## config.mk

```make
export PLATFORM = asap7
export DESIGN_NAME = host_uart_ui_rx
export DESIGN_NICKNAME = d
export VERILOG_FILES = /design/src/rtl/host_uart_ui_rx_pkg.sv /design/src/rtl/host_uart_ui_rx_tick.sv /design/src/rtl/host_uart_ui_rx.sv
export SDC_FILE = /design/constraint.sdc
export NUM_CORES = 1
export LEC_CHECK = 0
export BUFFER_PORTS_ARGS = -buffer_cell BUFx4_ASAP7_75t_R
export CELL_PAD_IN_SITES_DETAIL_PLACEMENT = 1
export CELL_PAD_IN_SITES_GLOBAL_PLACEMENT = 2
export CORE_MARGIN = 2.5
export CORE_UTILIZATION = 34
export CORNER = BC
export CTS_CLUSTER_SIZE = 28
export DETAILED_ROUTE_END_ITERATION = 7
export PLACE_DENSITY_LB_ADDON = 0.1
export SYNTH_ARGS = -nofsm -noshare
export SYNTH_HDL_FRONTEND = slang
export SYNTH_SLANG_ARGS = --single-unit
```

## constraint.sdc

```tcl
# times in ps, capacitances in fF
create_clock -name clk -period 220 [get_ports clk]
set_input_delay 22 -clock clk [delete_from_list [all_inputs] [get_ports clk]]
set_output_delay 22 -clock clk [all_outputs]
set_load 2 [all_outputs]
```

## src/rtl/host_uart_ui_rx_pkg.sv

```systemverilog
// Shared types and constants for the host UART receiver that drives ui_in.
// Sample indices assume 16 ticks per bit.
package host_uart_pkg;

  typedef enum logic [2:0] {
    IDLE,
    START,
    DATA,
    STOP,
    WAIT_HIGH
  } state_t;

  localparam logic [3:0] SAMPLE_A      = 4'd7;
  localparam logic [3:0] SAMPLE_B      = 4'd8;
  localparam logic [3:0] SAMPLE_DECIDE = 4'd9;
  localparam logic [3:0] BIT_END       = 4'd15;

  function automatic int calc_div(input int clk_hz, input int baud, input int os);
    return clk_hz / (baud * os);
  endfunction

endpackage

```

## src/rtl/host_uart_ui_rx_tick.sv

```systemverilog
// Oversample tick generator: one-cycle tick every DIV clocks, restartable via clear.
module uart_baud_tick_gen #(
  parameter int DIV = 54
) (
  input  logic clk,
  input  logic rst,
  input  logic clear,
  output logic tick
);

  localparam int W = (DIV > 1) ? $clog2(DIV) : 1;

  logic [W-1:0] cnt;

  assign tick = (cnt == W'(DIV - 1));

  always_ff @(posedge clk) begin
    if (rst || clear) cnt <= '0;
    else if (tick)    cnt <= '0;
    else              cnt <= cnt + 1'b1;
  end

endmodule

```

## src/rtl/host_uart_ui_rx.sv

```systemverilog
// 8N1 UART receiver with 3-sample majority vote; each good byte is latched
// into ui_value, which holds the core's ui_in bus between updates.
module host_uart_ui_rx
  import host_uart_pkg::*;
#(
  parameter int         CLK_FREQ_HZ = 100000000,
  parameter int         BAUD        = 115200,
  parameter int         OVERSAMPLE  = 16,
  parameter logic [7:0] UI_RESET    = 8'h00
) (
  input  logic       clk,
  input  logic       rst,
  input  logic       rx_in,
  output logic [7:0] ui_value,
  output logic [7:0] byte_data,
  output logic       byte_valid,
  output logic       framing_err,
  output logic       busy
);

  localparam int DIV = calc_div(CLK_FREQ_HZ, BAUD, OVERSAMPLE);

  logic [1:0] sync;
  logic       rxs;
  state_t     state, state_n;
  logic [3:0] samp_cnt;
  logic [2:0] bit_idx;
  logic [7:0] shift_reg;
  logic       s_a, s_b;
  logic       tick, tick_clear;
  logic       maj, at_decide, at_end;
  logic       valid_n, err_n;

  assign rxs = sync[1];

  // Counters are held at zero while idle, so timing restarts on the falling edge.
  assign tick_clear = (state == IDLE);

  uart_baud_tick_gen #(.DIV(DIV)) u_tick (
    .clk   (clk),
    .rst   (rst),
    .clear (tick_clear),
    .tick  (tick)
  );

  assign maj       = (s_a & s_b) | (s_a & rxs) | (s_b & rxs);
  assign at_decide = tick && (samp_cnt == SAMPLE_DECIDE);
  assign at_end    = tick && (samp_cnt == BIT_END);
  assign busy      = (state != IDLE);

  always_comb begin
    state_n = state;
    valid_n = 1'b0;
    err_n   = 1'b0;
    case (state)
      IDLE:      if (!rxs) state_n = START;
      START: begin
        if (at_decide && maj) state_n = IDLE;
        else if (at_end)      state_n = DATA;
      end
      DATA:      if (at_end && bit_idx == 3'd7) state_n = STOP;
      // Leave at mid-stop-bit so a following start bit is never missed.
      STOP: begin
        if (at_decide) begin
          if (maj) begin
            valid_n = 1'b1;
            state_n = IDLE;
          end else begin
            err_n   = 1'b1;
            state_n = WAIT_HIGH;
          end
        end
      end
      WAIT_HIGH: if (rxs) state_n = IDLE;
      default:   state_n = IDLE;
    endcase
  end

  always_ff @(posedge clk) begin
    if (rst) begin
      sync        <= 2'b11;
      state       <= IDLE;
      samp_cnt    <= '0;
      bit_idx     <= '0;
      shift_reg   <= '0;
      s_a         <= 1'b1;
      s_b         <= 1'b1;
      byte_valid  <= 1'b0;
      framing_err <= 1'b0;
      byte_data   <= '0;
      ui_value    <= UI_RESET;
    end else begin
      sync        <= {sync[0], rx_in};
      state       <= state_n;
      byte_valid  <= valid_n;
      framing_err <= err_n;

      if (state == IDLE) samp_cnt <= '0;
      else if (tick)     samp_cnt <= samp_cnt + 4'd1;

      if (tick && samp_cnt == SAMPLE_A) s_a <= rxs;
      if (tick && samp_cnt == SAMPLE_B) s_b <= rxs;

      if (state == DATA && at_decide) shift_reg <= {maj, shift_reg[7:1]};

      if (state == START && at_end)     bit_idx <= '0;
      else if (state == DATA && at_end) bit_idx <= bit_idx + 3'd1;

      if (valid_n) begin
        byte_data <= shift_reg;
        ui_value  <= shift_reg;
      end
    end
  end

endmodule

```

* Word-level counts from Yosys, hierarchy flattened
Cells that the tools add are included.
** Word-level totals
- Register bits after elaboration :: 38
- Input port bits :: 3
- Output and inout bits :: 19
- Logic and storage cells :: 65
** Cells by class
- Add/subtract/negate cells :: 3
- Equal/unequal tests :: 15
- Multiplexer cells :: 12
- Bitwise operators :: 7
- Reduce and logical (&&, ||, !) cells :: 17
** Operators with widths (count)
- $mux 3 :: 7
- $pmux 3 s5 :: 1
- $eq 4x4->1 const B :: 3
- $logic_and 1x1->1 :: 9
- $ne 2x2->1 const B :: 4
- $add 6x1->6 const B :: 1
- $eq 3x2->1 const B :: 2
- $eq 3x3->1 const B :: 2
- $eq 6x6->1 const B :: 1
- $reduce_or 2->1 :: 3
- $reduce_and 5->1 :: 1
- $add 4x1->4 const B :: 1
- $eq 4x3->1 const B :: 1
- $mux 1 :: 4
- $add 3x1->3 const B :: 1
- $and 1x1->1 :: 3
- $eq 3x1->1 const B :: 1
- $logic_not 3->1 :: 1
- $ne 3x3->1 const B :: 1
- $reduce_bool 3->1 :: 1
- $reduce_or 3->1 :: 1
- $not 1->1 :: 2
- $or 1x1->1 :: 2
- $logic_or 1x1->1 :: 1

* Longest topological paths before layout
Gate-level depths: netlist of run 1.
- Depth after elaboration :: 6
- Mapped depth :: 8
- Depth with buffers taken out :: 5

* Modules after synthesis
From an unflattened synthesis of run 1, not the netlist that was laid out.
** Second synthesis, totals
- Cell total of the unflattened synthesis :: 205
- Area, all modules :: 26.419 µm²
** Modules (own cells, without submodules)
- host_uart_ui_rx :: times used 1, cells an instance 178, area an instance 22.570 µm², seq. area each 9.331 µm²
- uart_baud_tick_gen :: times used 1, cells an instance 27, area an instance 3.849 µm², seq. area each 1.750 µm²

* Least setup slack after synthesis of run 1
No wires, ideal clock.
- Kind :: flip-flop to flip-flop
- Start point :: register u_tick.cnt[0]
- End point :: register byte_data[2]
- Setup time :: 15.2 ps
- Arrival time :: 201.5 ps
- Required time :: 204.8 ps
- Setup slack :: 3.3 ps
- Stages on the path, launching flop included :: 8
- Buffers on the path :: 2
- Period minus slack after synthesis :: 216.7 ps
- Cell sequence :: DFFHQNx1 > OR4x2 > OR3x2 > OR4x1 > BUFx6f > BUFx12f > NAND2x1 > OA211x2
** Between the ends
- Longest elaborated chain between the ends :: 4
** RTL lines
- from (decl) :: line host_uart_ui_rx_tick.sv:13 : logic [W-1:0] cnt;
- from (signal assigned) :: line host_uart_ui_rx_tick.sv:20 : else cnt <= cnt + 1'b1;
- $eq 6x6->1 :: line host_uart_ui_rx_tick.sv:15 : assign tick = (cnt == W'(DIV - 1));
- $logic_and 1x1->1 :: line host_uart_ui_rx.sv:47 : assign at_decide = tick && (samp_cnt == SAMPLE_DECIDE);
- $mux 1 :: line host_uart_ui_rx.sv:64 : if (at_decide) begin
- $mux 1 :: line host_uart_ui_rx.sv:55 : case (state)
- to (signal assigned) :: line host_uart_ui_rx.sv:110 : byte_data <= shift_reg;
- to (decl) :: line host_uart_ui_rx.sv:15 : output logic [7:0] byte_data,
No other way between the ends.
A chain may end at the register's enable or synchronous reset.

* Worst setup path after layout of run 1
- Start point :: register u_tick.cnt[4]
- End point :: register byte_data[3]
The elaborated chain is that of the path after synthesis.

==> impl_results.md, run 1 <==
* Tmin final at 210 ps
* Hold WC Path Type: in2reg
* Fmax at approximately 4.8 GHz
* Worst Path Max Fanout at 17
* GRT Residual Overflow at 0
* Post-DP HPWL at 426 um
* Die width at about 14 um
* Hold Buf Count CTS at 2
* Clk slew on worst S/H paths at 29 ps
* Critical path class: reg2reg
* Vias in the first global route at 1806
* Seq cells post-synth at 38
* Cell Area, Synth at between 20 and 30 sq um
* Via density at 6.07
* Synth top area share at 41.3%
* Top_reg_cell synth: DFFHQNx1
* Die ar. at 193 sq um
* Worst-path cell chain: OR4x2 -> OR3x2 -> OR4x1 -> BUFx3 -> NAND2x1 -> OA211x2
* Register area share after synthesis at 41.3%
* Syn avg cell area at 0.128 sq um
* Power density of the placed cells at about 14000 nW/um^2
* Net count after synthesis at 213
* Final worst-path cycle share at 95.3%
* DR DRC count at 0
* M3 wire len at 270 um
* Core ar. at 76.0 sq um
* Final ANT Viol Nets at 0
* Worst-margin pin slew at 63.7 ps
* P_leak at 19.7 nW
* WL M2 at 233 um
* Clk Latency, worst-skew pair at 40 ps
* Die extent in y at 13.9 um
* Aggregate global-route resource usage at 3.52%
* Port bufs at 21
* Max Slew Vio Count at 0
* Worst slew margin at 80.1%
* CP top delay family: simple AND/OR/NAND/NOR gates
* Status: finished clean
* Post-cts sizing count at 0
* Slowest cell on crit path: DFFHQNx1
* First-pass iteration count of the detailed router at 2
* WP buf/inv at 1
* Cell taking the most area after synthesis: DFFHQNx1
* First-pass GRT wire length at a little under 900 um
* Worst setup EP type: register
* Wire per inst at roughly 1.8 um
* Worst clock skew at around 3.5 ps
* Starting density of the core at 35.2%
* Worst IR drop on VDD at 0.00247 V
* Fraction of registers with async set/reset at 0%
* M4 routed WL at 25 um
* Synth cell types at 31
* Count leader, synth: DFFHQNx1
* Clock root buffer: BUFx2
* Largest net degree at the start of global routing at 18
* CTS Buf Count at 5
* Max Cap Violations at 0
* Crit path largest cell delay at 48 ps
* Crit path arrival time at about 240 ps
* Share of layout cells above drive strength 1 at 34.1%
* Routed WL at between 500 and 600 um
* Via Count at about 1800
* Clk buf depth at 2
* DRT iter0 DRCs at 34
* Synth area leaders: DFFHQNx1, NAND2x1, OA211x2
* Setup repair bufs after CTS at 0
* # diodes at 0
* RSZ-0062 raised after global routing: false
* Finished Core Util at roughly two fifths
* Routability cong. at 0.520
* Total Neg Setup Slack at 0 ps
* Most instantiated cells after synthesis: DFFHQNx1, INVx1, NAND2x1
* Syn-to-layout area delta at 14.5%
* Clk sink count at 38
* Filler cell count at 476
* Boundary Pins at 22
* TritonCTS clock tree: built
* Crit path launch type: register
* Synthesis warning total at 1
* Fin nets at 234
* Crit path required time at 253 ps
* H-tree levels at 2
* Overall Power at 0.423 mW
* Setup violators final at 0
* Hold WS at 6.98 ps
* Cells after Synth at between 200 and 250
* Final hold viol count at 0
* Placement Rows at 32
-- metal layers --
layer / part of all wire [%] / global-route usage (%) / vias up
M1: - / - / 739
M2: 43 / 7.47 / 990
M3: 50 / 7.23 / 53
M4: 4.6 / 1.26 / 16
M5: 2.6 / 1.08 / 0
M6: 0 / 0 / 0
M7: 0 / 0 / -
-- kinds of logic after synthesis --
| family | after synthesis | synth area share (%) |
|---|---|---|
| XOR/XNOR | 5 | 2.99 |
| buffers and inverters | 50 | 11.6 |
| AO/OA/AOI/OAI | 38 | 16.8 |
| AND/OR/NAND/NOR | 78 | 26.8 |
| adder cells (fa/ha/maj) | 1 | 0.490 |
| flip-flops | 38 | 41.3 |
-- area by class of cell --
type                    count  area (sq um)  share of cell area, %
repair buffers             33          3.16                   10.3
inverters                  31          1.36                   4.42
clock buffers               5         0.365                   1.19
flip-flops and latches     38          11.1                   36.1
multi-input cells         122          12.6                   41.1
clock inverters             3         0.248                  0.808
well taps                  64          1.87                   6.08
-- where the power goes --
part | internal [mW] | switching [mW] | total [mW]
registers | 0.260 | 0.000997 | 0.261
logic | 0.0103 | 0.0127 | 0.0230
clock network | 0.0402 | 0.0984 | 0.139
-- metrics by stage --
stage,setup slack [ps],area [sq um],std cells
detailed placement,11.2,29.9,286
CTS,11.6,30.7,296
global route,2.81,30.7,296
finish,10.3,30.7,296
floorplan,3.26,26.8,210
global placement,14.9,29.9,286
-- layout by cell type (no fill, tap or decap), drive strengths merged --
master / instances
AOI21: 3
AO21: 7
AND5: 1
NAND2: 26
XOR2: 4
OR3: 12
OA21: 2
OA221: 1
OA211: 18
NOR2: 4
XNOR2: 1
BUF: 38
OR4: 5
OAI21: 4
OR5: 1
MAJ: 1
DFFHQN: 38
AO31: 1
INV: 34
AO221: 1
AND4: 3
AND3: 17
AND2: 3
NOR3: 2
AO33: 1
OR2: 4
-- worst min-delay path: stages --
cell and delay [ps]:
BUFx2 10, BUFx4 21, AOI21x1 7
-- final timing paths --
path | from | endpoint | slack, ps | cells past startpoint
hold reg to reg | sync[0] | sync[1] | 32 | 1
setup reg to reg | u_tick.cnt[4] | byte_data[3] | 10 | 6
setup / recovery | u_tick.cnt[4] | byte_data[3] | 10 | 6
hold / removal | rst | bit_idx[1] | 7 | 3
(Power assumes the default switching activity.)
==> inputs of run 2 (changes only) <==
SETUP_SLACK_MARGIN = 30.0   (was default)
==> run 2 against run 1 <==
Against the previous run:
- worst setup slack gained 12 ps
- global-route usage about the same
- sequential power is essentially flat
- worst hold slack better by 1.0 ps
- final cell count rose by 3.4%
- utilization is 1.9 points higher
- critical path depth unchanged
- critical endpoint is now byte_data[1]
==> impl_results.md, run 2 (synthesis results as in run 1) <==
* Clk sink count at 38
* Starting density of the core at 35.2%
* Worst slew margin at 77.8%
* Die width at 13.9 um
* # diodes at 0
* Commonest non-fill, non-tap cell in the layout: DFFHQNx1
* Most frequent cells in the layout: DFFHQNx1, INVx1, NAND2x1, BUFx4, OA211x2
* Worst setup EP type: register
* Hold WS at 7.99 ps
* Max Slew Vio Count at 0
* Worst IR drop on VDD at 0.00261 V
* Filler cell count at between 400 and 500
* Vias in the first global route at 1813
* Fmax at 5.06 GHz
* DRT iter0 DRCs at 27
* Routed WL at 562 um
* Via density at around 5.8
* Clk slew on worst S/H paths at 25 ps
* Clock share of power at 36.9%
* H-tree levels at 2
* Clk buf depth at 2
* Flip-flop and latch area at 11.1 sq um
* Power density of the placed cells at about 14000 nW/um^2
* Worst-margin pin slew at 71.0 ps
* Setup violators final at 0
* Dpl cell area at 30.1 sq um
* Int Pwr at 0.348 mW
* Area of the multi-input gates at between 10 and 15 sq um
* Largest net degree at the start of global routing at 17
* Placement Rows at 32
* Crit path launch type: register
* Worst clock skew at roughly 3.3 ps
* TritonCTS clock tree: built
* Critical R2R Capture: byte_data[1]
* Net Sw Frac at 22.7%
* Setup ws final at approximately 22 ps
* Via Count at roughly 1800
* Tmin final at 198 ps
* First-pass GRT wire length at 881 um
* CTS Buf Count at 5
* Final ANT Viol Nets at 0
* Hold depth at 3
* Port bufs at 21
* GRT Residual Overflow at 0
* Hold WC Path Type: in2reg
* Hold endpoint: bit_idx[1]
* Post-DP HPWL at 412 um
* Final instance area at 32.1 sq um
* Final hold viol count at 0
* Critical path class: reg2reg
* First-pass iteration count of the detailed router at 2
* R2r startpoint: u_tick.cnt[5]
* Clk Latency, worst-skew pair at 39 ps
* Max Cap Violations at 0
* Status: finished clean
* Core ar. at 76.0 sq um
* Crit path arrival time at 230 ps
* Logic pwr share at between 5 and 6%
* P_leak at 21.9 nW
* DR top layer: M5
* DR DRC count at 0
* Crit path required time at 252 ps
* Worst reg2reg setup slack at 22 ps
* Aggregate global-route resource usage at 3.53%
* R2R depth at 6
* Boundary Pins at 22
* Die ar. at between 150 and 200 sq um
* Final worst-path cycle share at 89.8%
* Place WS at 9.13 ps
* Hold wc startpoint: rst
* WL M2 at 234 um
* Net Switching at between 0.1 and 0.15 mW
* Syn-to-layout area delta at 19.8%
* Sequential power share at 57.9%
* Routability cong. at 0.514
* Wire per inst at 1.84 um
* M3 wire len at 295 um
* RSZ-0062 raised after global routing: true
* Share of layout cells above drive strength 1 at 38.8%
* Total Neg Setup Slack at 0 ps
* Die extent in y at approximately 14 um
* Clock root buffer: BUFx2
* Fin nets at ~240
* Worst Path Max Fanout at 5
* M4 routed WL at approximately 21 um
## run 2: per-layer routing
metal	vias up	track usage [%]
M4	15	1.16
M3	44	7.76
M1	759	-
M2	969	7.16
M6	0	0
M5	0	0.891
M7	-	0
## run 2: how the worst max path moves through the flow
| stage | from | end | slack [ps] |
|---|---|---|---|
| after floorplan | u_tick.cnt[0] | byte_data[2] | 5 |
| after global placement | u_tick.cnt[0] | byte_data[1] | 15 |
| after detailed placement | u_tick.cnt[4] | byte_data[1] | 9 |
| after CTS | u_tick.cnt[5] | byte_data[4] | 20 |
| after global routing | u_tick.cnt[5] | byte_data[1] | 15 |
| final | u_tick.cnt[5] | byte_data[1] | 22 |
## run 2: what timing repair did
action | CTS | global route
hold endpoints to repair | 4 | 0
gates cloned | 2 | 1
pin swaps | 2 | 1
setup endpoints to repair | 17 | 19
resized for setup | 7 | 4
setup buffers | 5 | 1
hold buffers | 2 | 0
## run 2: critical path, stage by stage, from the launching register on
cell	delay (ps)
DFFHQNx1	42
OR4x2	37
OR3x2	29
OR4x1	32
BUFx6f	19
NAND2x1	9
OA211x2	20
## run 2: cell type report
class / instances / share of cell area [%]
Timing Repair Buffer: 43 / 12.9
Multi-Input combinational cell: 122 / 40.1
Sequential cell: 38 / 34.5
Tap cell: 64 / 5.81
Inverter: 31 / 4.22
Clock buffer: 8 / 2.45
## run 2: power by group through the flow
stage | clock, mW | combinational [mW] | sequential [mW]
floorplan | 0 | 0.0162 | 0.272
global placement | 0 | 0.0223 | 0.271
detailed placement | 0 | 0.0224 | 0.271
CTS | 0.170 | 0.0233 | 0.261
global route | 0.177 | 0.0245 | 0.261
finish | 0.166 | 0.0234 | 0.261
## run 2: stage by stage
stage	power [mW]	utilization (%)	std cells
global placement	0.294	39.5	287
finish	0.451	42.2	306
global route	0.463	42.2	306
detailed placement	0.294	39.5	287
CTS	0.454	41.7	304
floorplan	0.288	-	210
==> inputs of run 3 (changes only) <==
==> constraint.sdc (replaced) <==
# times in ps, capacitances in fF
create_clock -name clk -period 220 [get_ports clk]
set_input_delay 44 -clock clk [delete_from_list [all_inputs] [get_ports clk]]
set_output_delay 44 -clock clk [all_outputs]
set_load 2 [all_outputs]
==> run 3 against run 2 <==
Against the previous run:
- global-route usage about the same
- final cell count grew 0.98%
- flip-flop and latch count unchanged
- combinational power is 15% higher
- highest routed layer unchanged
- via count grew 1.8%
- design area rose by 1.6%
- worst hold slack better by 11 ps
==> impl_results.md, run 3 (synthesis results as in run 1) <==
* Max Cap Violations at 0
* Clk buf depth at 2
* Fmax at about 5.1 GHz
* Syn-to-layout area delta at 21.7%
* Core ar. at 76.0 sq um
* Worst Path Max Fanout at 17
* Final ANT Viol Nets at 0
* Aggregate global-route resource usage at 3.52%
* Port bufs at 21
* Setup violators final at 0
* Finished Core Util at 42.9%
* Status: finished clean
* Via density at 5.89
* Die ar. at 193 sq um
* Logic pwr share at ~5.8%
* Final worst-path cycle share at 88.4%
* Die extent in y at 13.9 um
* Total Neg Setup Slack at 0 ps
* DRT iter0 DRCs at 11
* Crit path launch type: register
* Net Sw Frac at between 20% and 30%
* Worst clock skew at about 4.3 ps
* Routability cong. at 0.521
* Crit path arrival time at 226 ps
* Routed WL at 550 um
* Via Count at between 1500 and 2000
* Clk slew on worst S/H paths at between 20 and 25 ps
* Worst IR drop on VDD at 0.00416 V
* Post-DP HPWL at 408 um
* Crit path required time at 252 ps
* Tmin final at 194 ps
* # diodes at 0
* Clk Latency, worst-skew pair at slightly below 40 ps
* DR DRC count at 0
* Hold WS at 19.2 ps
* RSZ-0062 raised after global routing: true
* Vias in the first global route at about 1800
* First-pass GRT wire length at 882 um
* Die width at 13.9 um
* P_leak at 22.9 nW
* Max Slew Vio Count at 0
* Hold WC Path Type: in2reg
* Worst slew margin at 82.6%
* Final hold viol count at 0
* Wire per inst at 1.78 um
* Placement Rows at 32
* Non-filler cells in the finished layout at slightly above 300
* M3 wire len at 282 um
* Net Switching at slightly above 0.1 mW
* Clock share of power at roughly two fifths
* Clock root buffer: BUFx2
* Overall Power at 0.466 mW
* Worst-margin pin slew at 55.6 ps
* TritonCTS clock tree: built
* First-pass iteration count of the detailed router at 2
* GRT Residual Overflow at 0
* Power density of the placed cells at ~14000 nW/um^2
* Starting density of the core at between 30% and 40%
* Filler cell count at 492
* H-tree levels at 2
* Fin nets at 248
* Largest net degree at the start of global routing at 18
* Share of layout cells above drive strength 1 at 39.6%
* Sequential power share at 56.0%
* Post-Place Cells at 288
* CTS Buf Count at 5
* Clk sink count at 38
* Int Pwr at 0.365 mW
* M4 routed WL at 29 um
* Critical path class: reg2reg
* Boundary Pins at 22
* Most frequent cells in the layout: DFFHQNx1, INVx1, NAND2x1
* Worst setup EP type: register
* Commonest non-fill, non-tap cell in the layout: DFFHQNx1
* WL M2 at 226 um
==> run 3: changes by cell type in the layout (fill, tap and decap cells not counted), sizes merged <==
cell / before / now
BUF: 51 / 54
==> run 3: power by group through the flow <==
stage               logic (mW)  clock network, mW  registers, mW
detailed placement      0.0228                  0          0.271
floorplan               0.0162                  0          0.272
CTS                     0.0247              0.181          0.261
global route            0.0279              0.191          0.261
global placement        0.0226                  0          0.271
finish                  0.0269              0.178          0.261
==> run 3: timing repair <==
| action | in CTS | in global routing |
|---|---|---|
| pin swaps | 7 | 3 |
| hold endpoints to repair | 0 | 0 |
| resized for setup | 8 | 5 |
| setup buffers | 6 | 7 |
| gates cloned | 0 | 1 |
| hold buffers | 0 | 0 |
| setup endpoints to repair | 18 | 22 |
==> run 3: final cells by class <==
type | count | area [sq um] | share of cell area [%]
Tap cell | 64 | 1.87 | 5.72
Timing Repair Buffer | 47 | 4.62 | 14.2
Sequential cell | 38 | 11.1 | 34.1
Clock buffer | 7 | 0.831 | 2.55
Inverter | 31 | 1.36 | 4.16
Multi-Input combinational cell | 122 | 12.8 | 39.3
==> run 3: metrics by stage <==
step	setup WS, ps	instance area [sq um]
2_1_floorplan	4.86	26.9
3_3_place_gp	14.3	30.2
3_5_place_dp	10.7	30.2
4_1_cts	25.0	31.8
5_1_grt	18.8	32.6
6_report	25.5	32.6
==> run 3: per-layer routing <==
metal  GRT usage (%)  vias up  share of wire, %
M1                 -      766                 -
M2              7.05      985                41
M3              7.32       52                51
M4              1.59       16               5.3
M5              1.08        0               2.4
M6                 0        0                 0
M7                 0        -                 0
==> run 3: final timing paths <==
kind	startpoint	cells after the start	slack (ps)	endpoint
setup / recovery	u_tick.cnt[2]	6	26	byte_data[6]
hold / removal	rst	2	19	bit_idx[1]
setup reg to reg	u_tick.cnt[2]	6	26	byte_data[6]
hold reg to reg	sync[0]	1	32	sync[1]
==> run 3: critical path, stage by stage (launching register included) <==
cell	delay, ps
DFFHQNx1	42
OR4x2	34
OR3x2	30
OR4x1	27
BUFx6f	19
NAND2x1	10
OA211x2	20
